This run uses the ASAP7 PDK with modified .lib files. The gates' delay, capacitance and power values were changed, so the results differ from those of the original ASAP7. The other PDK files (.lef, .gds, wire RC) are unchanged.

## src/rtl/vader_pkg.sv

```systemverilog
// Shared codes for the dictionary-attack controller: external state/LED codes,
// the internal FSM state enum and the mapping from internal to external view.
package vader_pkg;

  localparam logic [2:0] ST_WAIT    = 3'd0;
  localparam logic [2:0] ST_DECRYPT = 3'd1;
  localparam logic [2:0] ST_DICT    = 3'd2;
  localparam logic [2:0] ST_SUCCESS = 3'd3;
  localparam logic [2:0] ST_FAIL    = 3'd4;

  localparam logic [2:0] LED_WAIT = 3'b011;
  localparam logic [2:0] LED_OK   = 3'b010;
  localparam logic [2:0] LED_FAIL = 3'b001;
  localparam logic [2:0] LED_OFF  = 3'b000;

  typedef enum logic [3:0] {
    S_IDLE,
    S_RD_HASH,
    S_RD_KEY,
    S_RD_CT,
    S_DEC_REQ,
    S_DEC_WAIT,
    S_DICT_RD,
    S_ENC_REQ,
    S_ENC_WAIT,
    S_SUCCESS,
    S_FAIL
  } fsm_t;

  function automatic logic [2:0] ext_state(input fsm_t s);
    case (s)
      S_DEC_REQ, S_DEC_WAIT:            return ST_DECRYPT;
      S_DICT_RD, S_ENC_REQ, S_ENC_WAIT: return ST_DICT;
      S_SUCCESS:                        return ST_SUCCESS;
      S_FAIL:                           return ST_FAIL;
      default:                          return ST_WAIT;
    endcase
  endfunction

  function automatic logic [2:0] led_code(input logic [2:0] st);
    case (st)
      ST_WAIT:    return LED_WAIT;
      ST_SUCCESS: return LED_OK;
      ST_FAIL:    return LED_FAIL;
      default:    return LED_OFF;
    endcase
  endfunction

endpackage

```

## src/rtl/dict_attack_ctrl_if.sv

```systemverilog
// BRAM read port and AES start/done handshake of the dictionary-attack controller.
// master = controller side, slave = memory / AES core side.
interface dict_attack_ctrl_if #(
  parameter int unsigned DATA_W = 128,
  parameter int unsigned ADDR_W = 8
) ();

  logic              mem_en;
  logic [ADDR_W-1:0] mem_addr;
  logic [DATA_W-1:0] mem_dout;
  logic              aes_start;
  logic              aes_decrypt;
  logic [DATA_W-1:0] aes_data;
  logic [DATA_W-1:0] aes_key;
  logic              aes_done;
  logic [DATA_W-1:0] aes_result;

  modport master (
    output mem_en, mem_addr, aes_start, aes_decrypt, aes_data, aes_key,
    input  mem_dout, aes_done, aes_result
  );

  modport slave (
    input  mem_en, mem_addr, aes_start, aes_decrypt, aes_data, aes_key,
    output mem_dout, aes_done, aes_result
  );

endinterface

```

## src/rtl/dict_attack_ctrl_bram_reader.sv

```systemverilog
// Single-word BRAM read sequencer: latches the address on go, holds it until the
// data has had RD_LAT cycles to appear, and flags the capture cycle with done.
module bram_reader #(
  parameter int unsigned ADDR_W = 8,
  parameter int unsigned RD_LAT = 1
) (
  input  logic              clk,
  input  logic              reset,
  input  logic              go,
  input  logic [ADDR_W-1:0] addr,
  output logic              mem_en,
  output logic [ADDR_W-1:0] mem_addr,
  output logic              done
);

  localparam int CNT_W = $clog2(RD_LAT + 1);

  logic              en_reg;
  logic [ADDR_W-1:0] addr_reg;
  logic [CNT_W-1:0]  cnt_reg;

  always_ff @(posedge clk) begin
    if (reset) begin
      en_reg   <= 1'b0;
      addr_reg <= '0;
      cnt_reg  <= '0;
    end else if (go) begin
      en_reg   <= 1'b1;
      addr_reg <= addr;
      cnt_reg  <= CNT_W'(RD_LAT);
    end else if (en_reg) begin
      // Data is valid once the countdown reaches zero; release the port after that cycle.
      if (cnt_reg == '0) begin
        en_reg <= 1'b0;
      end else begin
        cnt_reg <= cnt_reg - CNT_W'(1);
      end
    end
  end

  assign mem_en   = en_reg;
  assign mem_addr = addr_reg;
  assign done     = en_reg && (cnt_reg == '0);

endmodule

```

## src/rtl/dict_attack_ctrl.sv

```systemverilog
// Password-recovery controller: loads hash/key/ciphertext, tries one decrypt, then an
// encrypt-and-compare dictionary sweep. Define AES_TIMEOUT_EN to add the AES watchdog.
module dict_attack_ctrl
  import vader_pkg::*;
#(
  parameter int unsigned       DATA_W      = 128,
  parameter int unsigned       ADDR_W      = 8,
  parameter int unsigned       HASH_ADDR   = 0,
  parameter int unsigned       KEY_ADDR    = 1,
  parameter int unsigned       CT_ADDR     = 2,
  parameter int unsigned       DICT_START  = 3,
  parameter int unsigned       DICT_SIZE   = 4,
  parameter int unsigned       RD_LAT      = 1,
  parameter logic [DATA_W-1:0] KNOWN_PT    = "Discombobulateme",
  parameter int unsigned       TIMEOUT_CYC = 1024
) (
  input  logic                clk,
  input  logic                reset,
  input  logic                start,
  dict_attack_ctrl_if.master  bus,
  output logic [2:0]          state,
  output logic [2:0]          led,
  output logic [ADDR_W-1:0]   found_idx,
  output logic                timeout
);

  localparam int IDX_W = (DICT_SIZE == 0) ? 1 : $clog2(DICT_SIZE + 1);

  if ((64'(DICT_START) + 64'(DICT_SIZE)) > (64'd1 << ADDR_W)) begin : g_bad_dict
    $error("dictionary does not fit in the BRAM address space");
  end
  if (RD_LAT < 1) begin : g_bad_lat
    $error("RD_LAT must be at least 1");
  end
  if (TIMEOUT_CYC < 1) begin : g_bad_tmo
    $error("TIMEOUT_CYC must be at least 1");
  end

  fsm_t              fsm_reg;
  logic [2:0]        state_reg;
  logic [2:0]        led_reg;
  logic [ADDR_W-1:0] found_idx_reg;
  logic              timeout_reg;
  logic [IDX_W-1:0]  idx_reg;
  logic [DATA_W-1:0] hash_reg;
  logic [DATA_W-1:0] key_reg;
  logic [DATA_W-1:0] ct_reg;
  logic              aes_start_reg;
  logic              aes_decrypt_reg;
  logic [DATA_W-1:0] aes_data_reg;

  logic              rd_state;
  logic              rd_go;
  logic              rd_done;
  logic [ADDR_W-1:0] rd_addr;
  logic [IDX_W-1:0]  idx_inc;
  logic              tmo_hit;

  assign rd_state = (fsm_reg == S_RD_HASH) || (fsm_reg == S_RD_KEY) ||
                    (fsm_reg == S_RD_CT)   || (fsm_reg == S_DICT_RD);
  assign rd_go    = rd_state && !bus.mem_en;
  assign idx_inc  = idx_reg + IDX_W'(1);

  always_comb begin
    rd_addr = ADDR_W'(HASH_ADDR);
    case (fsm_reg)
      S_RD_KEY:  rd_addr = ADDR_W'(KEY_ADDR);
      S_RD_CT:   rd_addr = ADDR_W'(CT_ADDR);
      S_DICT_RD: rd_addr = ADDR_W'(DICT_START) + ADDR_W'(idx_reg);
      default:   ;
    endcase
  end

  bram_reader #(
    .ADDR_W (ADDR_W),
    .RD_LAT (RD_LAT)
  ) u_reader (
    .clk      (clk),
    .reset    (reset),
    .go       (rd_go),
    .addr     (rd_addr),
    .mem_en   (bus.mem_en),
    .mem_addr (bus.mem_addr),
    .done     (rd_done)
  );

`ifdef AES_TIMEOUT_EN
  localparam int TMO_W = $clog2(TIMEOUT_CYC + 1);

  logic [TMO_W-1:0] tmo_cnt_reg;
  logic             aes_wait;

  assign aes_wait = (fsm_reg == S_DEC_WAIT) || (fsm_reg == S_ENC_WAIT);

  // Cleared in the request cycle so it reads zero in the cycle aes_start is visible.
  always_ff @(posedge clk) begin
    if (reset) begin
      tmo_cnt_reg <= '0;
    end else if ((fsm_reg == S_DEC_REQ) || (fsm_reg == S_ENC_REQ)) begin
      tmo_cnt_reg <= '0;
    end else if (aes_wait) begin
      tmo_cnt_reg <= tmo_cnt_reg + TMO_W'(1);
    end
  end

  assign tmo_hit = aes_wait && (tmo_cnt_reg == TMO_W'(TIMEOUT_CYC - 1));
`else
  assign tmo_hit = 1'b0;
`endif

  // External state and LED are registered alongside the FSM so they change on the same edge.
  task automatic go_to(input fsm_t nxt);
    fsm_reg   <= nxt;
    state_reg <= ext_state(nxt);
    led_reg   <= led_code(ext_state(nxt));
  endtask

  always_ff @(posedge clk) begin
    if (reset) begin
      fsm_reg         <= S_IDLE;
      state_reg       <= ST_WAIT;
      led_reg         <= LED_OFF;
      found_idx_reg   <= '0;
      timeout_reg     <= 1'b0;
      idx_reg         <= '0;
      hash_reg        <= '0;
      key_reg         <= '0;
      ct_reg          <= '0;
      aes_start_reg   <= 1'b0;
      aes_decrypt_reg <= 1'b0;
      aes_data_reg    <= '0;
    end else begin
      aes_start_reg <= 1'b0;
      case (fsm_reg)
        S_IDLE, S_SUCCESS, S_FAIL: begin
          if (start) begin
            found_idx_reg <= '0;
            timeout_reg   <= 1'b0;
            go_to(S_RD_HASH);
          end else begin
            go_to(fsm_reg);
          end
        end
        S_RD_HASH: if (rd_done) begin
          hash_reg <= bus.mem_dout;
          go_to(S_RD_KEY);
        end
        S_RD_KEY: if (rd_done) begin
          key_reg <= bus.mem_dout;
          go_to(S_RD_CT);
        end
        S_RD_CT: if (rd_done) begin
          ct_reg <= bus.mem_dout;
          go_to(S_DEC_REQ);
        end
        S_DEC_REQ: begin
          aes_start_reg   <= 1'b1;
          aes_decrypt_reg <= 1'b1;
          aes_data_reg    <= ct_reg;
          go_to(S_DEC_WAIT);
        end
        S_DEC_WAIT: begin
          if (bus.aes_done) begin
            if (bus.aes_result == KNOWN_PT) begin
              found_idx_reg <= '1;
              go_to(S_SUCCESS);
            end else if (DICT_SIZE == 0) begin
              go_to(S_FAIL);
            end else begin
              idx_reg <= '0;
              go_to(S_DICT_RD);
            end
          end else if (tmo_hit) begin
            timeout_reg <= 1'b1;
            go_to(S_FAIL);
          end
        end
        // The dictionary word goes straight into the AES input register.
        S_DICT_RD: if (rd_done) begin
          aes_data_reg <= bus.mem_dout;
          go_to(S_ENC_REQ);
        end
        S_ENC_REQ: begin
          aes_start_reg   <= 1'b1;
          aes_decrypt_reg <= 1'b0;
          go_to(S_ENC_WAIT);
        end
        S_ENC_WAIT: begin
          if (bus.aes_done) begin
            if (bus.aes_result == hash_reg) begin
              found_idx_reg <= ADDR_W'(idx_reg);
              go_to(S_SUCCESS);
            end else if (idx_inc >= IDX_W'(DICT_SIZE)) begin
              go_to(S_FAIL);
            end else begin
              idx_reg <= idx_inc;
              go_to(S_DICT_RD);
            end
          end else if (tmo_hit) begin
            timeout_reg <= 1'b1;
            go_to(S_FAIL);
          end
        end
        default: go_to(S_IDLE);
      endcase
    end
  end

  assign bus.aes_start   = aes_start_reg;
  assign bus.aes_decrypt = aes_decrypt_reg;
  assign bus.aes_data    = aes_data_reg;
  assign bus.aes_key     = key_reg;

  assign state     = state_reg;
  assign led       = led_reg;
  assign found_idx = found_idx_reg;
  assign timeout   = timeout_reg;

endmodule

```

## src/flat_wrapper.sv

```systemverilog
// flat-port wrapper written by rule: the top's interface ports become plain ports
module dict_attack_ctrl_flat import vader_pkg::*;
#(
  parameter int unsigned       DATA_W      = 128,
  parameter int unsigned       ADDR_W      = 8,
  parameter int unsigned       HASH_ADDR   = 0,
  parameter int unsigned       KEY_ADDR    = 1,
  parameter int unsigned       CT_ADDR     = 2,
  parameter int unsigned       DICT_START  = 3,
  parameter int unsigned       DICT_SIZE   = 4,
  parameter int unsigned       RD_LAT      = 1,
  parameter logic [DATA_W-1:0] KNOWN_PT    = "                ",
  parameter int unsigned       TIMEOUT_CYC = 1024
)
  (clk, reset, start, state, led, found_idx, timeout, bus_mem_en, bus_mem_addr, bus_aes_start, bus_aes_decrypt, bus_aes_data, bus_aes_key, bus_mem_dout, bus_aes_done, bus_aes_result);
  dict_attack_ctrl_if #(.DATA_W(DATA_W), .ADDR_W(ADDR_W)) bus_i ();
  input  logic clk;
  input  logic reset;
  input  logic start;
  output logic [2:0] state;
  output logic [2:0] led;
  output logic [ADDR_W-1:0] found_idx;
  output logic timeout;
  output wire logic [$bits(bus_i.mem_en)-1:0] bus_mem_en;
  output wire logic [$bits(bus_i.mem_addr)-1:0] bus_mem_addr;
  output wire logic [$bits(bus_i.aes_start)-1:0] bus_aes_start;
  output wire logic [$bits(bus_i.aes_decrypt)-1:0] bus_aes_decrypt;
  output wire logic [$bits(bus_i.aes_data)-1:0] bus_aes_data;
  output wire logic [$bits(bus_i.aes_key)-1:0] bus_aes_key;
  input wire logic [$bits(bus_i.mem_dout)-1:0] bus_mem_dout;
  input wire logic [$bits(bus_i.aes_done)-1:0] bus_aes_done;
  input wire logic [$bits(bus_i.aes_result)-1:0] bus_aes_result;
  assign bus_mem_en = bus_i.mem_en;
  assign bus_mem_addr = bus_i.mem_addr;
  assign bus_aes_start = bus_i.aes_start;
  assign bus_aes_decrypt = bus_i.aes_decrypt;
  assign bus_aes_data = bus_i.aes_data;
  assign bus_aes_key = bus_i.aes_key;
  assign bus_i.mem_dout = bus_mem_dout;
  assign bus_i.aes_done = bus_aes_done;
  assign bus_i.aes_result = bus_aes_result;
  dict_attack_ctrl #(.DATA_W(DATA_W), .ADDR_W(ADDR_W), .HASH_ADDR(HASH_ADDR), .KEY_ADDR(KEY_ADDR), .CT_ADDR(CT_ADDR), .DICT_START(DICT_START), .DICT_SIZE(DICT_SIZE), .RD_LAT(RD_LAT), .KNOWN_PT(KNOWN_PT), .TIMEOUT_CYC(TIMEOUT_CYC)) u_core (.clk(clk), .reset(reset), .start(start), .bus(bus_i), .state(state), .led(led), .found_idx(found_idx), .timeout(timeout));
endmodule
```

## config.mk

```make
export PLATFORM = asap7
export DESIGN_NAME = dict_attack_ctrl_flat
export DESIGN_NICKNAME = d
export VERILOG_FILES = /design/src/rtl/vader_pkg.sv /design/src/rtl/dict_attack_ctrl_if.sv /design/src/rtl/dict_attack_ctrl_bram_reader.sv /design/src/rtl/dict_attack_ctrl.sv /design/src/flat_wrapper.sv
export SDC_FILE = /design/constraint.sdc
export NUM_CORES = 1
export LEC_CHECK = 0
export BUFFER_PORTS_ARGS = -buffer_cell BUFx2_ASAP7_75t_R
export CORE_AREA = 2 2 28.1 28.3
export CORNER = WC
export CTS_CLUSTER_DIAMETER = 8
export DETAILED_ROUTE_END_ITERATION = 16
export DIE_AREA = 0 0 30.1 30.3
export PLACE_DENSITY = 0.78
export SETUP_SLACK_MARGIN = 15.0
export SLEW_MARGIN = 25
export SYNTH_ARGS = -nofsm -noshare
export SYNTH_HDL_FRONTEND = slang
export SYNTH_SLANG_ARGS = --single-unit
export WC_NLDM_LIB_FILES = /design/modified/asap7sc7p5t_AO_RVT_SS_nldm_211120.lib /design/modified/asap7sc7p5t_INVBUF_RVT_SS_nldm_220122.lib /design/modified/asap7sc7p5t_OA_RVT_SS_nldm_211120.lib /design/modified/asap7sc7p5t_SIMPLE_RVT_SS_nldm_211120.lib /design/modified/asap7sc7p5t_SEQ_RVT_SS_nldm_220123.lib
```

## constraint.sdc

```tcl
# times in ps, capacitances in fF
create_clock -name clk -period 1280 [get_ports clk]
set_input_delay 384 -clock clk [delete_from_list [all_inputs] [get_ports clk]]
set_output_delay 384 -clock clk [all_outputs]
set_load 5 [all_outputs]
```

## asap7_excerpts/config.mk

```make
# From asap7/config.mk (excerpt)
# The design's config.mk overrides what is set with ?=.
export DONT_USE_CELLS          = *x1p*_ASAP7* *xp*_ASAP7*
export DONT_USE_CELLS          += SDF* ICG*
export IO_PLACER_H             ?= M4
export IO_PLACER_V             ?= M5
export PLACE_DENSITY ?= 0.60
export MIN_ROUTING_LAYER       ?= M2
export MIN_CLK_ROUTING_LAYER   ?= M4
export MAX_ROUTING_LAYER       ?= M7
```

## asap7_excerpts/tech.lef

```lef
# From asap7/lef/asap7_tech_1x_201209.lef (excerpt)
LAYER M1
  TYPE ROUTING ;
  DIRECTION VERTICAL ;
  PITCH 0.036 ;
  WIDTH 0.018 ;
END M1
LAYER M2
  TYPE ROUTING ;
  DIRECTION HORIZONTAL ;
  WIDTH 0.018 ;
  PITCH 0.045 0.036 ;
END M2
LAYER M3
  TYPE ROUTING ;
  DIRECTION VERTICAL ;
  PITCH 0.036 ;
  WIDTH 0.018 ;
END M3
LAYER M4
  TYPE ROUTING ;
  DIRECTION HORIZONTAL ;
  PITCH 0.048 ;
  WIDTH 0.024 ;
END M4
LAYER M5
  TYPE ROUTING ;
  DIRECTION VERTICAL ;
  PITCH 0.048 ;
  WIDTH 0.024 ;
END M5
LAYER M6
  TYPE ROUTING ;
  DIRECTION HORIZONTAL ;
  PITCH 0.064 ;
  WIDTH 0.032 ;
END M6
LAYER M7
  TYPE ROUTING ;
  DIRECTION VERTICAL ;
  PITCH 0.064 ;
  WIDTH 0.032 ;
  TYPE ROUTING ;
  DIRECTION VERTICAL ;
END M7
# From asap7/lef/asap7sc7p5t_28_R_1x_220121a.lef (excerpt)
SITE asap7sc7p5t
  CLASS CORE ;
  SIZE 0.054 BY 0.270 ;
END asap7sc7p5t
```

## asap7_excerpts/setRC.tcl

```tcl
# From asap7/setRC.tcl (excerpt)
# kohm/um and fF/um, for estimates until the routed wires are extracted.
set_layer_rc -layer M2 -resistance 4.62311E-02 -capacitance 1.84542E-01
set_layer_rc -layer M3 -resistance 3.63251E-02 -capacitance 1.53955E-01
set_layer_rc -layer M4 -resistance 2.03083E-02 -capacitance 1.89434E-01
set_layer_rc -layer M5 -resistance 1.93005E-02 -capacitance 1.71593E-01
set_layer_rc -layer M6 -resistance 1.18619E-02 -capacitance 1.76146E-01
set_layer_rc -layer M7 -resistance 1.25311E-02 -capacitance 1.47030E-01
set_wire_rc -signal -resistance 3.23151E-02 -capacitance 1.73323E-01
set_wire_rc -clock -resistance 5.13971E-02 -capacitance 1.44549E-01
```

## asap7_excerpts/modified/cells.lib

```liberty
/* modified .lib: these are not the original PDK's values */
/* An excerpt, not the whole library; the values are the modified ones that the flow read. Cells:
   for some kinds of gate, the type with the most total area after synthesis of run 1. It also
   covers part of the worst setup path after synthesis of run 1. Delay tables are given for some
   arcs of that path, cut to the rows and columns near its slews and loads. Where several tables fit
   an arc's edges, the slowest sets its delay; tables that set no delay on this path are left out.
   Further tables are examples, with their first few index points only. All files have the units and
   conditions of the first. Other cells, attributes and tables are omitted. */
/* /design/modified/asap7sc7p5t_AO_RVT_SS_nldm_211120.lib (modified) */
library (asap7sc7p5t_AO_RVT_SS_nldm_211120) {
  delay_model : table_lookup;
  capacitive_load_unit (1,ff);
  leakage_power_unit : "1pW";
  time_unit : "1ps";
  voltage_unit : "1V";
  nom_voltage : 0.63;
  lu_table_template (delay_template_7x7_x1) {
    variable_1 : input_net_transition;
    variable_2 : total_output_net_capacitance;
  }
  cell (AOI211x1_ASAP7_75t_R) {
    area : 0.17496;
    leakage_power () {
      value : 530.521;
    }
    pin (Y) {
      direction : output;
      function : "(!A1 * !B * !C) + (!A2 * !B * !C)";
      timing () {
        related_pin : "A1";
        timing_sense : negative_unate;
        timing_type : combinational;
        cell_rise (delay_template_7x7_x1) {
          index_1 ("5, 10");
          index_2 ("0.72, 1.44, 2.88");
          values ( \
            "24.55, 33.1216, 50.1928", \
            "26.2899, 34.8684, 51.9515" \
          );
        }
      }
    }
    pin (A1) {
      direction : input;
      capacitance : 0.737909;
    }
    pin (A2) {
      direction : input;
      capacitance : 0.817576;
    }
    pin (B) {
      direction : input;
      capacitance : 0.795513;
    }
    pin (C) {
      direction : input;
      capacitance : 0.877277;
    }
  }
}
/* /design/modified/asap7sc7p5t_INVBUF_RVT_SS_nldm_220122.lib (modified) */
library (asap7sc7p5t_INVBUF_RVT_SS_nldm_211120) {
  lu_table_template (delay_template_7x7_x1) {
    variable_1 : input_net_transition;
    variable_2 : total_output_net_capacitance;
  }
  cell (BUFx2_ASAP7_75t_R) {
    area : 0.0729;
    leakage_power () {
      value : 1018.39;
    }
    pin (Y) {
      direction : output;
      function : "A";
      timing () {
        related_pin : "A";
        timing_sense : positive_unate;
        timing_type : combinational;
        cell_rise (delay_template_7x7_x1) {
          index_1 ("5, 10");
          index_2 ("1.44, 2.88, 5.76");
          values ( \
            "26.3597, 32.0812, 42.5146", \
            "28.4085, 34.1556, 44.4817" \
          );
        }
      }
    }
    pin (A) {
      direction : input;
      capacitance : 0.339355;
    }
  }
  cell (INVx1_ASAP7_75t_R) {
    area : 0.04374;
    leakage_power () {
      value : 247.505;
    }
    pin (Y) {
      direction : output;
      function : "!A";
      timing () {
        related_pin : "A";
        timing_sense : negative_unate;
        timing_type : combinational;
        cell_rise (delay_template_7x7_x1) {
          index_1 ("5, 10");
          index_2 ("0.72, 1.44");
          values ( \
            "12.122, 17.8404", \
            "14.2807, 20.0386" \
          );
        }
      }
    }
    pin (A) {
      direction : input;
      capacitance : 0.439862;
    }
  }
}
/* /design/modified/asap7sc7p5t_OA_RVT_SS_nldm_211120.lib (modified) */
library (asap7sc7p5t_OA_RVT_SS_nldm_211120) {
  lu_table_template (delay_template_7x7_x1) {
    variable_1 : input_net_transition;
    variable_2 : total_output_net_capacitance;
  }
  power_lut_template (power_template_7x7_x1) {
    variable_1 : input_transition_time;
    variable_2 : total_output_net_capacitance;
  }
  cell (OA211x2_ASAP7_75t_R) {
    area : 0.11664;
    leakage_power () {
      value : 920.335;
    }
    pin (Y) {
      direction : output;
      function : "(A1 * B * C) + (A2 * B * C)";
      timing () {
        related_pin : "B";
        timing_sense : positive_unate;
        timing_type : combinational;
        when : "(A1 * A2 * C)";
        cell_fall (delay_template_7x7_x1) {
          index_1 ("40, 80");
          index_2 ("1.44, 2.88");
          values ( \
            "106.583, 116.844", \
            "131.665, 141.655" \
          );
        }
      }
      internal_power () {
        related_pin : "C";
        when : "(!A1 * A2 * B)";
        rise_power (power_template_7x7_x1) {
          index_1 ("5, 10, 20");
          index_2 ("1.44, 2.88");
          values ( \
            "0.273988, 0.281168", \
            "0.272699, 0.2799", \
            "0.270431, 0.278204" \
          );
        }
      }
    }
    pin (A1) {
      direction : input;
      capacitance : 0.325813;
    }
    pin (A2) {
      direction : input;
      capacitance : 0.34661;
    }
    pin (B) {
      direction : input;
      capacitance : 0.262758;
    }
    pin (C) {
      direction : input;
      capacitance : 0.270112;
    }
  }
  cell (OAI22x1_ASAP7_75t_R) {
    area : 0.1458;
    pin (Y) {
      direction : output;
      function : "(!A1 * !A2) + (!B1 * !B2)";
      timing () {
        related_pin : "B2";
        timing_sense : negative_unate;
        timing_type : combinational;
        when : "(A1 * A2 * !B1)";
        cell_rise (delay_template_7x7_x1) {
          index_1 ("20, 40");
          index_2 ("0.72, 1.44, 2.88");
          values ( \
            "36.2853, 43.9073, 59.3828", \
            "46.0132, 54.6317, 69.9567" \
          );
        }
      }
    }
    pin (A1) {
      direction : input;
      capacitance : 0.710189;
    }
    pin (A2) {
      direction : input;
      capacitance : 0.809849;
    }
    pin (B1) {
      direction : input;
      capacitance : 0.648125;
    }
    pin (B2) {
      direction : input;
      capacitance : 0.747698;
    }
  }
}
/* /design/modified/asap7sc7p5t_SIMPLE_RVT_SS_nldm_211120.lib (modified) */
library (asap7sc7p5t_SIMPLE_RVT_SS_nldm_211120) {
  lu_table_template (delay_template_7x7_x1) {
    variable_1 : input_net_transition;
    variable_2 : total_output_net_capacitance;
  }
  power_lut_template (power_template_7x7_x1) {
    variable_1 : input_transition_time;
    variable_2 : total_output_net_capacitance;
  }
  cell (AND4x1_ASAP7_75t_R) {
    area : 0.10206;
    leakage_power () {
      value : 968.38;
    }
    pin (Y) {
      direction : output;
      function : "(A * B * C * D)";
      timing () {
        related_pin : "A";
        timing_sense : positive_unate;
        timing_type : combinational;
        cell_rise (delay_template_7x7_x1) {
          index_1 ("5, 10");
          index_2 ("0.72, 1.44, 2.88");
          values ( \
            "54.464, 63.5191, 78.8854", \
            "55.9075, 64.9304, 80.182" \
          );
        }
      }
    }
    pin (A) {
      direction : input;
      capacitance : 0.35949;
    }
    pin (B) {
      direction : input;
      capacitance : 0.332112;
    }
    pin (C) {
      direction : input;
      capacitance : 0.329751;
    }
    pin (D) {
      direction : input;
      capacitance : 0.342213;
    }
  }
  cell (NAND2x1_ASAP7_75t_R) {
    area : 0.08748;
    leakage_power () {
      value : 530.348;
    }
    pin (Y) {
      direction : output;
      function : "(!A) + (!B)";
      timing () {
        related_pin : "A";
        timing_sense : negative_unate;
        timing_type : combinational;
        cell_rise (delay_template_7x7_x1) {
          index_1 ("5, 10");
          index_2 ("0.72, 1.44");
          values ( \
            "14.9452, 19.6842", \
            "16.5869, 21.3665" \
          );
        }
      }
      internal_power () {
        related_pin : "B";
        rise_power (power_template_7x7_x1) {
          index_1 ("5, 10, 20");
          index_2 ("0.72, 1.44");
          values ( \
            "0.266314, 0.274644", \
            "0.255377, 0.265807", \
            "0.246884, 0.25251" \
          );
        }
      }
    }
    pin (A) {
      direction : input;
      capacitance : 0.850907;
    }
    pin (B) {
      direction : input;
      capacitance : 0.850488;
    }
  }
  cell (NOR2x1_ASAP7_75t_R) {
    area : 0.08748;
    leakage_power () {
      value : 919.72;
    }
    pin (Y) {
      direction : output;
      function : "(!A * !B)";
      timing () {
        related_pin : "A";
        timing_sense : negative_unate;
        timing_type : combinational;
        cell_rise (delay_template_7x7_x1) {
          index_1 ("5, 10");
          index_2 ("0.72, 1.44, 2.88");
          values ( \
            "13.108, 17.4791, 26.1259", \
            "14.6422, 19.0457, 27.728" \
          );
        }
      }
    }
    pin (A) {
      direction : input;
      capacitance : 0.893195;
    }
    pin (B) {
      direction : input;
      capacitance : 0.907871;
    }
  }
  cell (OR4x1_ASAP7_75t_R) {
    area : 0.10206;
    leakage_power () {
      value : 444.168;
    }
    pin (Y) {
      direction : output;
      function : "(A) + (B) + (C) + (D)";
      timing () {
        related_pin : "D";
        timing_sense : positive_unate;
        timing_type : combinational;
        cell_fall (delay_template_7x7_x1) {
          index_1 ("5, 10, 20, 40");
          index_2 ("0.72, 1.44");
          values ( \
            "98.406, 109.298", \
            "100.184, 111.1", \
            "103.29, 114.22", \
            "108.803, 119.746" \
          );
        }
      }
    }
    pin (A) {
      direction : input;
      capacitance : 0.382252;
    }
    pin (B) {
      direction : input;
      capacitance : 0.351817;
    }
    pin (C) {
      direction : input;
      capacitance : 0.349039;
    }
    pin (D) {
      direction : input;
      capacitance : 0.362213;
    }
  }
  cell (OR5x1_ASAP7_75t_R) {
    area : 0.11664;
    pin (Y) {
      direction : output;
      function : "(A) + (B) + (C) + (D) + (E)";
      timing () {
        related_pin : "A";
        timing_sense : positive_unate;
        timing_type : combinational;
        cell_fall (delay_template_7x7_x1) {
          index_1 ("10, 20, 40");
          index_2 ("1.44, 2.88");
          values ( \
            "114.742, 134.117", \
            "117.454, 136.851", \
            "124.675, 144.04" \
          );
        }
      }
      timing () {
        related_pin : "E";
        timing_sense : positive_unate;
        timing_type : combinational;
        cell_fall (delay_template_7x7_x1) {
          index_1 ("20, 40");
          index_2 ("0.72, 1.44");
          values ( \
            "127.524, 139.775", \
            "132.858, 145.103" \
          );
        }
      }
    }
    pin (A) {
      direction : input;
      capacitance : 0.33331;
    }
    pin (B) {
      direction : input;
      capacitance : 0.29997;
    }
    pin (C) {
      direction : input;
      capacitance : 0.298904;
    }
    pin (D) {
      direction : input;
      capacitance : 0.299787;
    }
    pin (E) {
      direction : input;
      capacitance : 0.325452;
    }
  }
  cell (TIELOx1_ASAP7_75t_R) {
    area : 0.04374;
    leakage_power () {
      value : 0.893785;
    }
    pin (L) {
      direction : output;
      function : "0";
    }
  }
  cell (XNOR2x2_ASAP7_75t_R) {
    area : 0.16038;
    leakage_power () {
      value : 1541.58;
    }
    pin (Y) {
      direction : output;
      function : "(A * B) + (!A * !B)";
      timing () {
        related_pin : "A";
        timing_sense : positive_unate;
        timing_type : combinational;
        when : "B";
        cell_rise (delay_template_7x7_x1) {
          index_1 ("5, 10");
          index_2 ("1.44, 2.88");
          values ( \
            "49.3056, 58.405", \
            "51.3518, 60.4544" \
          );
        }
      }
    }
    pin (A) {
      direction : input;
      capacitance : 0.622512;
    }
    pin (B) {
      direction : input;
      capacitance : 0.592566;
    }
  }
}
/* /design/modified/asap7sc7p5t_SEQ_RVT_SS_nldm_220123.lib (modified) */
library (asap7sc7p5t_SEQ_RVT_SS_nldm_220123) {
  lu_table_template (delay_template_7x7) {
    variable_1 : input_net_transition;
    variable_2 : total_output_net_capacitance;
  }
  power_lut_template (passive_power_template_7x1) {
    variable_1 : input_transition_time;
  }
  cell (DFFHQNx1_ASAP7_75t_R) {
    area : 0.2916;
    leakage_power () {
      value : 2329.7;
    }
    pin (QN) {
      direction : output;
      function : "IQN";
      timing () {
        related_pin : "CLK";
        timing_sense : non_unate;
        timing_type : rising_edge;
        cell_rise (delay_template_7x7) {
          index_1 ("5, 10");
          index_2 ("0.72, 1.44, 2.88");
          values ( \
            "67.5156, 75.004, 87.2659", \
            "69.2865, 76.7698, 89.0374" \
          );
        }
      }
    }
    pin (CLK) {
      direction : input;
      capacitance : 0.290315;
      internal_power () {
        when : "(!D * !QN)";
        fall_power (passive_power_template_7x1) {
          index_1 ("5, 10");
          values ( \
            "0.681466, 0.67829" \
          );
        }
      }
    }
    pin (D) {
      direction : input;
      capacitance : 0.341072;
    }
    ff (IQN,IQNN) {
      clocked_on : "CLK";
      next_state : "!D";
    }
  }
}
```

# results with the modified .lib
* Yosys cells after proc, flatten, opt, wreduce, memory -nomap -nowiden
Cells that the tools add are included.
Cells by class: eq/ne operators 28, $add $sub $neg 3, bitwise operators 1, $lt $le $gt $ge 1, reduce and logical (&&, ||, !) cells 28, multiplexer cells 57
Operators with widths (count):
- $pmux 128 s2 | 1
- $eq 128x126->1 const B | 1
- $eq 128x128->1 | 1
- $mux 128 | 1
- $mux 3 | 21
- $pmux 8 s3 | 2
- $mux 4 | 10
- $mux 8 | 5
- $pmux 4 s9 | 1
- $pmux 3 s8 | 1
- $pmux 3 s6 | 1
- $eq 4x3->1 const B | 4
- $ne 2x1->1 const B | 8
- $eq 4x4->1 const B | 3
- $ne 2x2->1 const B | 6
- $pmux 3 s4 | 1
- $reduce_and 6->1 | 2
- $mux 1 | 9
- $eq 4x2->1 const B | 2
- $reduce_and 2->1 | 4
- $reduce_bool 2->1 | 4
- $reduce_or 2->1 | 4
- $reduce_and 7->1 | 1
- $pmux 2 s3 | 1
- other kinds (20) | 24
Word-level totals: logic and storage cells 132, flip-flop bits (word level) 545, output and inout port bits 282, input port bits 260

* Depth between registers and ports, before layout
Gate-level depths: netlist of run 1.
depth in word-level cells 10, depth in mapped cells 11, depth with buffers taken out 8

* Modules after synthesis
Synthesis of run 1 repeated with hierarchy kept, for this count alone.
Unflattened totals: cells, all modules 2994, area total of the unflattened synthesis 390.365 µm²
By module, submodules not included:
- dict_attack_ctrl | area an instance 383.804 µm², cells an instance 2942, instances 1, sequential area each 154.548 µm²
- bram_reader | area an instance 6.561 µm², cells an instance 52, instances 1, sequential area each 2.916 µm²

* Worst setup path after synthesis of run 1
No wires, ideal clock.
path type input to register, start input port bus_aes_result[122], end register u_core.idx_reg[1], arrival 1185.4 ps, slack 64.3 ps, stages on the path 8, data required time 1249.6 ps, setup time 30.4 ps, path buffers 0, path through OR4x1 -> OR5x1 -> OR4x1 -> OR5x1 -> OR5x1 -> OA21x2 -> OA211x2 -> OAI22x1
Between the ends: word-level cells in the longest chain between the ends 3, elaborated cells between the ends (all ways) 5, classes of those cells eq/ne (4); reduce/logical (1)
RTL lines:
- start, declared | RTL line flat_wrapper.sv:32 | input wire logic [$bits(bus_i.aes_result)-1:0] bus_aes_result;
- $eq 128x128->1 or $eq 128x126->1 (tied branches) | RTL line dict_attack_ctrl.sv:190, dict_attack_ctrl.sv:164
- $ne 2x2->1 (no line)
- $reduce_and 6->1 (no line) (*)
- end signal, assigned | RTL line dict_attack_ctrl.sv:196 | idx_reg <= idx_inc;
- end, declared | RTL line dict_attack_ctrl.sv:44 | logic [IDX_W-1:0] idx_reg;
Every way passes the cells marked *; elsewhere a longest branch is shown, timed or not. A chain may end at the register's enable or synchronous reset.

* Final worst setup path of run 1
Same ends and word-level chain as after synthesis.

* The excerpt's cells in the synthesized netlist of run 1
Cells by type:
- DFFHQNx1 | count 536, total area 156.298 µm²
- OA211x2 | count 519, total area 60.536 µm²
- NAND2x1 | count 531, total area 46.452 µm²
- BUFx2 | count 616, total area 44.906 µm²
- AOI211x1 | count 131, total area 22.920 µm²
- INVx1 | count 299, total area 13.078 µm²
- XNOR2x2 | count 67, total area 10.745 µm²
- OR4x1 | count 37, total area 3.776 µm²
- OR5x1 | count 24, total area 2.799 µm²
- AND4x1 | count 23, total area 2.347 µm²
- NOR2x1 | count 4, total area 0.350 µm²
- OAI22x1 | count 1, total area 0.146 µm²
- TIELOx1 | count 1, total area 0.044 µm²
- types not in the excerpt (17) | count 151, total area 19.639 µm²
- total | count 2940, total area 384.037 µm²

* Slew, load and delay along the worst setup path after synthesis of run 1
No wires, ideal clock.
Start of the path: path type input to register, arrival at the input port 384.0 ps
Arcs:
- OR4x1 | arc D -> Y, edge in and out fall -> fall, input slew 0.0 ps, fanout 1, output load 0.33 fF, cell delay 90.7 ps
- OR5x1 | arc E -> Y, edge in and out fall -> fall, input slew 31.5 ps, fanout 1, output load 0.36 fF, cell delay 124.5 ps
- OR4x1 | arc D -> Y, edge in and out fall -> fall, input slew 38.3 ps, fanout 1, output load 0.33 fF, cell delay 102.3 ps
- OR5x1 | arc E -> Y, edge in and out fall -> fall, input slew 31.5 ps, fanout 1, output load 0.33 fF, cell delay 124.0 ps
- OR5x1 | arc A -> Y, edge in and out fall -> fall, input slew 37.6 ps, fanout 3, output load 1.58 fF, cell delay 125.6 ps
- OA21x2 | arc A2 -> Y, edge in and out fall -> fall, input slew 61.6 ps, fanout 4, output load 2.61 fF, cell delay 93.1 ps
- OA211x2 | arc B -> Y, edge in and out fall -> fall, input slew 41.0 ps, fanout 1, output load 0.74 fF, cell delay 102.2 ps
- OAI22x1 | arc B2 -> Y, edge in and out fall -> rise, input slew 34.5 ps, fanout 1, output load 0.34 fF, cell delay 39.0 ps
End of the path: arrival 1185.4 ps, data required time 1249.6 ps, slack 64.3 ps

# results with the modified .lib
==> results of run 1 <==
area by class of cell:
| type | count | share of cell area |
|---|---|---|
| inverter | 299 | 0.0319 |
| multi-input combinational | 1488 | 0.412 |
| tap | 241 | 0.0171 |
| sequential | 536 | 0.379 |
| clock inverter | 22 | 0.00839 |
| clock buffer | 54 | 0.0363 |
| tie | 6 | 0.000637 |
| timing repair buffer | 582 | 0.114 |
per-stage QoR:
stage,area [um2],hold WS [ps]
floorplan,384,82.3
finish,412,87.6
global placement,392,87.4
CTS,410,88.9
detailed placement,392,87.0
global route,412,90.4
cell families after synthesis:
| family | share of synthesized area |
|---|---|
| AOI/OAI and AO/OA | 0.234 |
| xor gates and xnor gates | 0.0547 |
| buffers and inverters | 0.151 |
| DFF | 0.407 |
| other | 0.000114 |
| and+or+nand+nor | 0.153 |
routing by layer:
| layer | vias to the layer above | GRT usage | wire length [um] |
|---|---|---|---|
| M5 | 6 | 0.0571 | 751 |
| M3 | 2037 | 0.244 | 4700 |
| M4 | 405 | 0.0593 | 1410 |
| M1 | 9549 | - | - |
| M6 | 2 | 0 | 0 |
| M2 | 14300 | 0.295 | 3750 |
| M7 | - | 0.000968 | 9 |
Yosys cell counts, types with 5 or more instances:
cell type  instances
AO21x1            17
XOR2x2            64
OA211x2          519
AOI221x1           7
INVx1            299
AND3x1             7
XNOR2x2           67
OR5x1             24
AOI211x1         131
AND4x1            23
DFFHQNx1         536
NAND2x1          531
OA21x2            17
AND2x2            14
OR4x1             37
BUFx2            616
OR2x2              5
OR3x1              5
cells in the final DEF, fill, tap and decap left out, drive strengths merged:
cell type / Yosys / final
BUF: 616 / 636
DFFHQN: 536 / 536
NAND2: 531 / 531
OA211: 519 / 519
INV: 299 / 314
AOI211: 131 / 131
XNOR2: 67 / 67
XOR2: 64 / 64
OR4: 38 / 38
OR5: 24 / 24
AND4: 23 / 23
OA21: 17 / 17
AO21: 17 / 17
AND2: 14 / 14
AND3: 7 / 7
AOI221: 7 / 7
CKINVDC: 0 / 7
TIELO: 1 / 6
OR2: 5 / 5
OR3: 5 / 5
NOR2: 4 / 4
AO32: 4 / 4
AOI21: 3 / 3
NAND3: 2 / 2
OA31: 1 / 1
OAI22: 1 / 1
OAI21: 1 / 1
AO22: 1 / 1
AO33: 1 / 1
AO221: 1 / 1
worst max-delay path, cell delays in order:
cell and delay, ps:
BUFx2 29, OR4x1 105, OR5x1 153, OR4x1 128
OR5x1 132, OR5x1 122, BUFx6f 44, OA21x2 68
OA211x2 100, OAI22x1 41
worst max path at each step:
stage | slack (ps) | end
after floorplan | 64 | u_core.idx_reg[1]
after global placement | -24 | u_core.idx_reg[1]
after detailed placement | -35 | u_core.idx_reg[1]
after CTS | 95 | u_core.idx_reg[1]
after global routing | 86 | u_core.idx_reg[1]
final | 71 | u_core.idx_reg[1]
power by group:
group          internal (mW)  switching [mW]
combinational          0.251           0.200
clock                  0.241           0.117
sequential             0.746          0.0382
==> run_results.csv, run 1 <==
group,metric,value,unit
floorplanning,die_area,912,um2
final_layout,layout.cells.non_filler,3228,
sta,setup_viol,0,
sta,slew_viol_final,0,
final_layout,drive_gt1_frac,0.452,
synthesis,yosys_warnings,1,
final_layout,fin_nets,3214,
placement,place_congestion,0.610,
sta,setup_ws,70.9,ps
clocking,cts_made_buffers,41,
clocking,post_cts_resized,0,
sta,finalClockSkew,14.3,ps
critical_path,path_class,"in2reg",
clocking,clock-root-buffer,"BUFx8",
grt,grt_pass1_wl,15000,um
final_layout,final_core_util,0.610,
sta,period_needed,1209,ps
critical_path,cp.arrival,1308,ps
critical_path,startpoint,"bus_aes_result[122]",
critical_path,required,1379,ps
critical_path,reg2reg_depth,8,
power,powerDensity,3880,mW/mm2
final_layout,nFillCells,3344,
final_layout,multiInputGateArea,170,um2
floorplanning,core_area,675,um2
final_layout,seq_area,156,um2
synthesis,ys_seq_elements,536,
power,leakage,3020,nW
floorplanning,initial_core_util,0.569,
drt,wire_per_inst,3.29,um
sta,fin_crit_sh,0.945,
synthesis,synthDistinctLibCells,30,
clocking,cts_tree,"done",
synthesis,synthFlopType,"DFFHQNx1",
min_path,hold_path.class,"reg2reg",
final_layout,syn2layout_area_growth,7.24,%
synthesis,synth_top_area_share,0.407,
power,ir_worst_vdd,0.00164,V
final_layout,antenna_cells,0,
floorplanning,rows,96,
critical_path,worstReg2RegStart,"u_core.hash_reg[127]",
sta,rsz0062_at_grt,"no",
clocking,clk_latency,138,ps
critical_path,crit_path_max_fanout,3,
synthesis,ys_async_sr_fraction,0,
floorplanning,pin_count,542,
clocking,clock_sinks,536,
clocking,clockBufferDepth,3,
synthesis,synth.largest_area_cell,"DFFHQNx1",
min_path,worstHoldStart,"u_core.bus.aes_data[23]",
placement,port_buffers,535,
grt,grt_pass1_vias,23600,
critical_path,end_kind,"register",
placement,dpl.hpwl,7990,um
clocking,h-tree-depth,2,
sta,tightest_slew,282,ps
min_path,hold_end,"u_core.bus.aes_data[23]",
drt,num_vias,26300,
synthesis,mappedNetlistArea,384,um2
drt,firstDrtPassIters,4,
power,power.total,1.60,mW
critical_path,rr_endpoint,"u_core.idx_reg[1]",
sta,hold_violations,0,
min_path,worstHoldPathCells,1,
drt,avgViaCountPerCell,8.15,
synthesis,avgSynthCellArea,0.131,um2
synthesis,synth_area_leaders,"DFFHQNx1, OA211x2, NAND2x1",
floorplanning,die_h,30.3,um
drt,drc_errors,0,
drt,drt_iter0_markers,727,
synthesis,syn_inst,2940,
placement,dp_cells,3146,
drt,antenna_left,0,
sta,max_slew_margin,0.119,
outcome,status,"finished, final reports clean",
sta,tns,0,ps
clocking,hold_buffers,0,
sta,fmax,827,MHz
clocking,cts.clk_slew.worst_paths,20,ps
grt,grt_start_max_net_pins,165,
floorplanning,die_w,30.1,um
drt,drt_wl_total,10600,um
grt,grt_overflow,0,
critical_path,start_kind,"primary input",
synthesis,ys_seq_area_frac,0.407,
job,drv_cap,0,
clocking,postCtsSetupBuffers,0,
grt,track_usage,0.133,
critical_path,reg2reg_slack,304,ps
placement,place_ws,-34.5,ps
(Power assumes the default switching activity.)
==> inputs of run 2 (changes only) <==
--- a/config.mk
+++ b/config.mk
@@ -6,11 +6,11 @@
 export NUM_CORES = 1
 export LEC_CHECK = 0
 export BUFFER_PORTS_ARGS = -buffer_cell BUFx2_ASAP7_75t_R
-export CORE_AREA = 2 2 28.1 28.3
+export CORE_AREA = 2 2 24.1 33.1
 export CORNER = WC
 export CTS_CLUSTER_DIAMETER = 8
 export DETAILED_ROUTE_END_ITERATION = 16
-export DIE_AREA = 0 0 30.1 30.3
+export DIE_AREA = 0 0 26.1 35.1
 export PLACE_DENSITY = 0.78
 export SETUP_SLACK_MARGIN = 15.0
 export SLEW_MARGIN = 25
# results with the modified .lib
==> run_results.csv, run 2 (synthesis gave the netlist of run 1 again) <==
group,metric,value,unit
final_layout,syn2layout_area_growth,5.93,%
min_path,hold_end,"u_core.bus.aes_data[50]",
final_layout,layout_common_cells,"BUFx2, DFFHQNx1, NAND2x1",
grt,grt_start_max_net_pins,159,
drt,drt_wl_total,10400,um
placement,dp_cells,3127,
sta,fin_crit_sh,0.954,
outcome,status,"finished, final reports clean",
critical_path,required,1374,ps
drt,antenna_left,0,
power,powerDensity,3760,mW/mm2
sta,finalClockSkew,13.4,ps
min_path,hold_path.class,"reg2reg",
placement,dpl.hpwl,7880,um
critical_path,rr_endpoint,"u_core.idx_reg[1]",
grt,grt_overflow,0,
floorplanning,die_w,26.1,um
final_layout,final_common_cell,"BUFx2",
grt,grt_pass1_vias,23300,
critical_path,start_kind,"primary input",
sta,tns,0,ps
clocking,post_cts_resized,0,
final_layout,final_core_util,0.600,
grt,track_usage,0.130,
drt,routed-wl-m3,4650,um
clocking,cts_tree,"done",
drt,wire_per_inst,3.25,um
floorplanning,pin_count,542,
critical_path,end_kind,"register",
min_path,worstHoldStart,"u_core.bus.aes_data[50]",
floorplanning,die_h,35.1,um
floorplanning,core_area,678,um2
drt,firstDrtPassIters,4,
min_path,worstHoldPathCells,1,
drt,route.m4.wl,1450,um
final_layout,fin_nets,3204,
clocking,clockBufferDepth,3,
critical_path,reg2reg_slack,333,ps
clocking,cts_made_buffers,35,
sta,fmax,819,MHz
final_layout,drive_gt1_frac,0.449,
clocking,postCtsSetupBuffers,0,
critical_path,path_class,"in2reg",
clocking,clock_sinks,536,
floorplanning,initial_core_util,0.566,
floorplanning,rows,114,
drt,drc_errors,0,
clocking,h-tree-depth,2,
critical_path,crit_top_cell,"OR5x1",
critical_path,path_cells,"BUFx2, OR4x1, OR5x1, OR4x1, OR5x1, OR5x1, BUFx6f, OA21x2, OA211x2, OAI22x1",
grt,grt_pass1_wl,14800,um
sta,max_slew_margin,0.243,
power,leakage,2960,nW
drt,drt-m2-wl,3520,um
critical_path,cp.arrival,1315,ps
clocking,cts.clk_slew.worst_paths,19,ps
clocking,clock-root-buffer,"BUFx8",
critical_path,cp.buffers_inverters,2,
sta,tightest_slew,242,ps
critical_path,worstReg2RegStart,"u_core.hash_reg[2]",
critical_path,worst_path_max_delay_cell,"OR5x1",
placement,place_congestion,0.637,
power,ir_worst_vdd,0.00270,V
sta,slew_viol_final,0,
critical_path,crit_path_max_fanout,4,
placement,port_buffers,535,
final_layout,layout.cells.non_filler,3196,
drt,drt_iter0_markers,662,
critical_path,reg2reg_depth,8,
clocking,hold_buffers,0,
sta,hold_violations,0,
sta,rsz0062_at_grt,"no",
job,drv_cap,0,
final_layout,antenna_cells,0,
clocking,clk_latency,133,ps
drt,avgViaCountPerCell,8.12,
sta,period_needed,1221,ps
critical_path,crit_family,"simple AND/OR/NAND/NOR gates",
floorplanning,die_area,916,um2
drt,num_vias,26000,
sta,setup_viol,0,
critical_path,cpPeakStageDelay,156,ps
==> run 2: through the flow <==
step	area [um2]	setup WS, ps	hold WS [ps]	total power, mW
final	407	59.4	87.5	1.53
after global routing	407	50.1	89.8	1.56
after CTS	404	64.2	88.8	1.53
after detailed placement	390	-65.0	87.0	1.25
after global placement	390	-51.8	87.4	1.24
after floorplan	384	64.3	82.3	1.17
==> run 2: power by group <==
group	total [mW]	internal, mW	switching, mW	leakage, nW
combinational	0.451	0.250	0.199	1810
sequential	0.783	0.745	0.0371	1010
clock	0.293	0.186	0.107	142
==> run 2: cell type report <==
| class | instances | area [um2] |
|---|---|---|
| fill | 3314 | 271 |
| multi-input combinational | 1488 | 170 |
| tie | 6 | 0.262 |
| clock buffer | 44 | 11.6 |
| tap | 228 | 6.65 |
| clock inverter | 17 | 2.29 |
| inverter | 299 | 13.1 |
| sequential | 536 | 156 |
| timing repair buffer | 578 | 46.8 |
==> run 2: metal layers <==
layer  global-route usage  vias to the layer above
M2                  0.278                    14100
M3                  0.245                     1950
M5                 0.0560                        2
M7                      0                        -
M6                      0                        0
M4                 0.0634                      348
M1                      -                     9520
==> run 2: worst max-delay path by stage <==
| stage | from | to | slack [ps] | cells after the start |
|---|---|---|---|---|
| final | bus_aes_result[59] | u_core.idx_reg[1] | 59 | 10 |
| after floorplan | bus_aes_result[122] | u_core.idx_reg[1] | 64 | 8 |
| after CTS | bus_aes_result[59] | u_core.idx_reg[1] | 64 | 10 |
| after detailed placement | bus_aes_result[59] | u_core.idx_reg[1] | -65 | 10 |
| after global placement | bus_aes_result[59] | u_core.idx_reg[1] | -52 | 10 |
| after global routing | bus_aes_result[59] | u_core.idx_reg[1] | 50 | 10 |
==> run 2: worst reg2reg max path: stages, from the launching register on <==
cell      delay [ps]
DFFHQNx1          92
XNOR2x2           96
OR4x1            107
OR5x1            122
OR4x1            108
OR4x1            154
AO21x1            80
OA211x2          109
OAI22x1           44
==> inputs of run 3 (changes only) <==
--- a/config.mk
+++ b/config.mk
@@ -6,12 +6,12 @@
 export NUM_CORES = 1
 export LEC_CHECK = 0
 export BUFFER_PORTS_ARGS = -buffer_cell BUFx2_ASAP7_75t_R
-export CORE_AREA = 2 2 24.1 33.1
+export CORE_AREA = 2 2 25.3 34.8
 export CORNER = WC
 export CTS_CLUSTER_DIAMETER = 8
 export DETAILED_ROUTE_END_ITERATION = 16
-export DIE_AREA = 0 0 26.1 35.1
-export PLACE_DENSITY = 0.78
+export DIE_AREA = 0 0 27.3 36.8
+export PLACE_DENSITY = 0.71
 export SETUP_SLACK_MARGIN = 15.0
 export SLEW_MARGIN = 25
 export SYNTH_ARGS = -nofsm -noshare
# results with the modified .lib
==> run_results.csv, run 3 (synthesis gave the netlist of run 1 again) <==
group,metric,value,unit
outcome,status,"finished, final reports clean",
drt,num_vias,25900,
grt,track_usage,0.122,
floorplanning,die_w,27.3,um
placement,place_area,390,um2
final_layout,fin_nets,3199,
sta,hold_slack,87.2,ps
power,ir_worst_vdd,0.00141,V
clocking,cts_made_buffers,36,
floorplanning,die_h,36.8,um
power,powerDensity,3800,mW/mm2
clocking,clock-root-buffer,"BUFx8",
floorplanning,die_area,0.00100,mm2
sta,hold_violations,0,
grt,grt_start_max_net_pins,136,
sta,slew_viol_final,0,
placement,dpl.hpwl,8080,um
drt,avgViaCountPerCell,8.10,
sta,tns,0,ps
drt,drt_wl_total,10700,um
final_layout,drive_gt1_frac,0.448,
critical_path,crit_family,"simple AND/OR/NAND/NOR gates",
clocking,postCtsSetupBuffers,0,
drt,drt_iter0_markers,790,
clocking,cts_tree,"done",
critical_path,start_kind,"primary input",
clocking,h-tree-depth,2,
final_layout,layout_common_cells,"BUFx2, DFFHQNx1, NAND2x1",
critical_path,path_cells,"BUFx2, OR4x1, OR5x1, OR4x1, OR5x1, OR5x1, BUFx6f, OA21x2, OA211x2, OAI22x1",
floorplanning,rows,120,
sta,tightest_slew,243,ps
clocking,clockBufferDepth,3,
sta,fmax,845,MHz
critical_path,path_class,"in2reg",
job,drv_cap,0,
floorplanning,pin_count,542,
critical_path,cp.buffers_inverters,2,
critical_path,end_kind,"register",
critical_path,cpPeakStageDelay,153,ps
critical_path,required,1378,ps
clocking,hold_buffers,0,
final_layout,seq_area,156,um2
sta,period_needed,1183,ps
floorplanning,initial_core_util,0.510,
drt,antenna_left,0,
final_layout,final_area,407,um2
grt,grt_overflow,0,
final_layout,final_common_cell,"BUFx2",
placement,place_congestion,0.616,
critical_path,worst_path_max_delay_cell,"OR5x1",
grt,grt_pass1_wl,15000,um
final_layout,nFillCells,3696,
clocking,clk_latency,133,ps
sta,fin_crit_sh,0.924,
clocking,post_cts_resized,0,
final_layout,multiInputGateArea,170,um2
floorplanning,core_area,752,um2
drt,firstDrtPassIters,4,
min_path,worstHoldStart,"u_core.bus.aes_data[99]",
critical_path,cp.arrival,1281,ps
sta,setup_viol,0,
critical_path,startpoint,"bus_aes_result[59]",
sta,rsz0062_at_grt,"no",
clocking,cts.clk_slew.worst_paths,19,ps
sta,finalClockSkew,11.1,ps
critical_path,worstReg2RegStart,"u_core.hash_reg[85]",
placement,port_buffers,535,
sta,max_slew_margin,0.239,
drt,drc_errors,0,
final_layout,syn2layout_area_growth,5.86,%
critical_path,crit_top_cell,"OR5x1",
min_path,hold_path.class,"reg2reg",
grt,grt_pass1_vias,23000,
power,power.total,1.54,mW
power,leakage,2950,nW
critical_path,crit_path_max_fanout,3,
clocking,clock_sinks,536,
final_layout,final_core_util,0.540,
drt,wire_per_inst,3.34,um
final_layout,antenna_cells,0,
==> run 3: per-layer routing <==
| layer | GRT usage | part of all wire | routed length [um] | vias up |
|---|---|---|---|---|
| M7 | 0 | 0 | 0 | - |
| M1 | - | - | - | 9511 |
| M4 | 0.0549 | 0.13 | 1420 | 352 |
| M3 | 0.223 | 0.44 | 4690 | 1875 |
| M6 | 0 | 0 | 0 | 0 |
| M2 | 0.270 | 0.35 | 3790 | 14200 |
| M5 | 0.0548 | 0.074 | 797 | 2 |
==> run 3: power breakdown <==
part           internal (mW)  switching [mW]
combinational          0.249           0.199
sequential             0.745          0.0369
clock                  0.202           0.109
total                   1.20           0.344
==> run 3: worst reg2reg max path, stage by stage (launching register included) <==
cell and delay [ps]:
DFFHQNx1 98, XNOR2x2 100, OR4x1 100, OR4x1 124
OR4x1 110, OR4x1 152, AO21x1 80, OA211x2 107
OAI22x1 42
==> run 3: final timing paths <==
kind | depth (start not counted) | to | slack (ps)
setup / recovery | 10 | u_core.idx_reg[1] | 97
hold / removal | 1 | u_core.bus.aes_data[99] | 87
setup reg to reg | 8 | u_core.idx_reg[1] | 335
hold reg to reg | 1 | u_core.bus.aes_data[99] | 87
==> run 3: cell type report <==
class,instances,area share
Timing Repair Buffer,572,0.111
Inverter,299,0.0323
Multi-Input combinational cell,1488,0.418
Tap cell,240,0.0172
Tie cell,6,0.000646
Clock buffer,48,0.0316
Clock inverter,15,0.00509
Sequential cell,536,0.384
==> run 3: metrics by stage <==
stage | setup slack (ps) | std cells
final | 97.0 | 3204
after detailed placement | -41.6 | 3137
after floorplan | 64.3 | 2945
after global placement | -40.6 | 3137
after global routing | 79.1 | 3204
after CTS | 94.4 | 3200
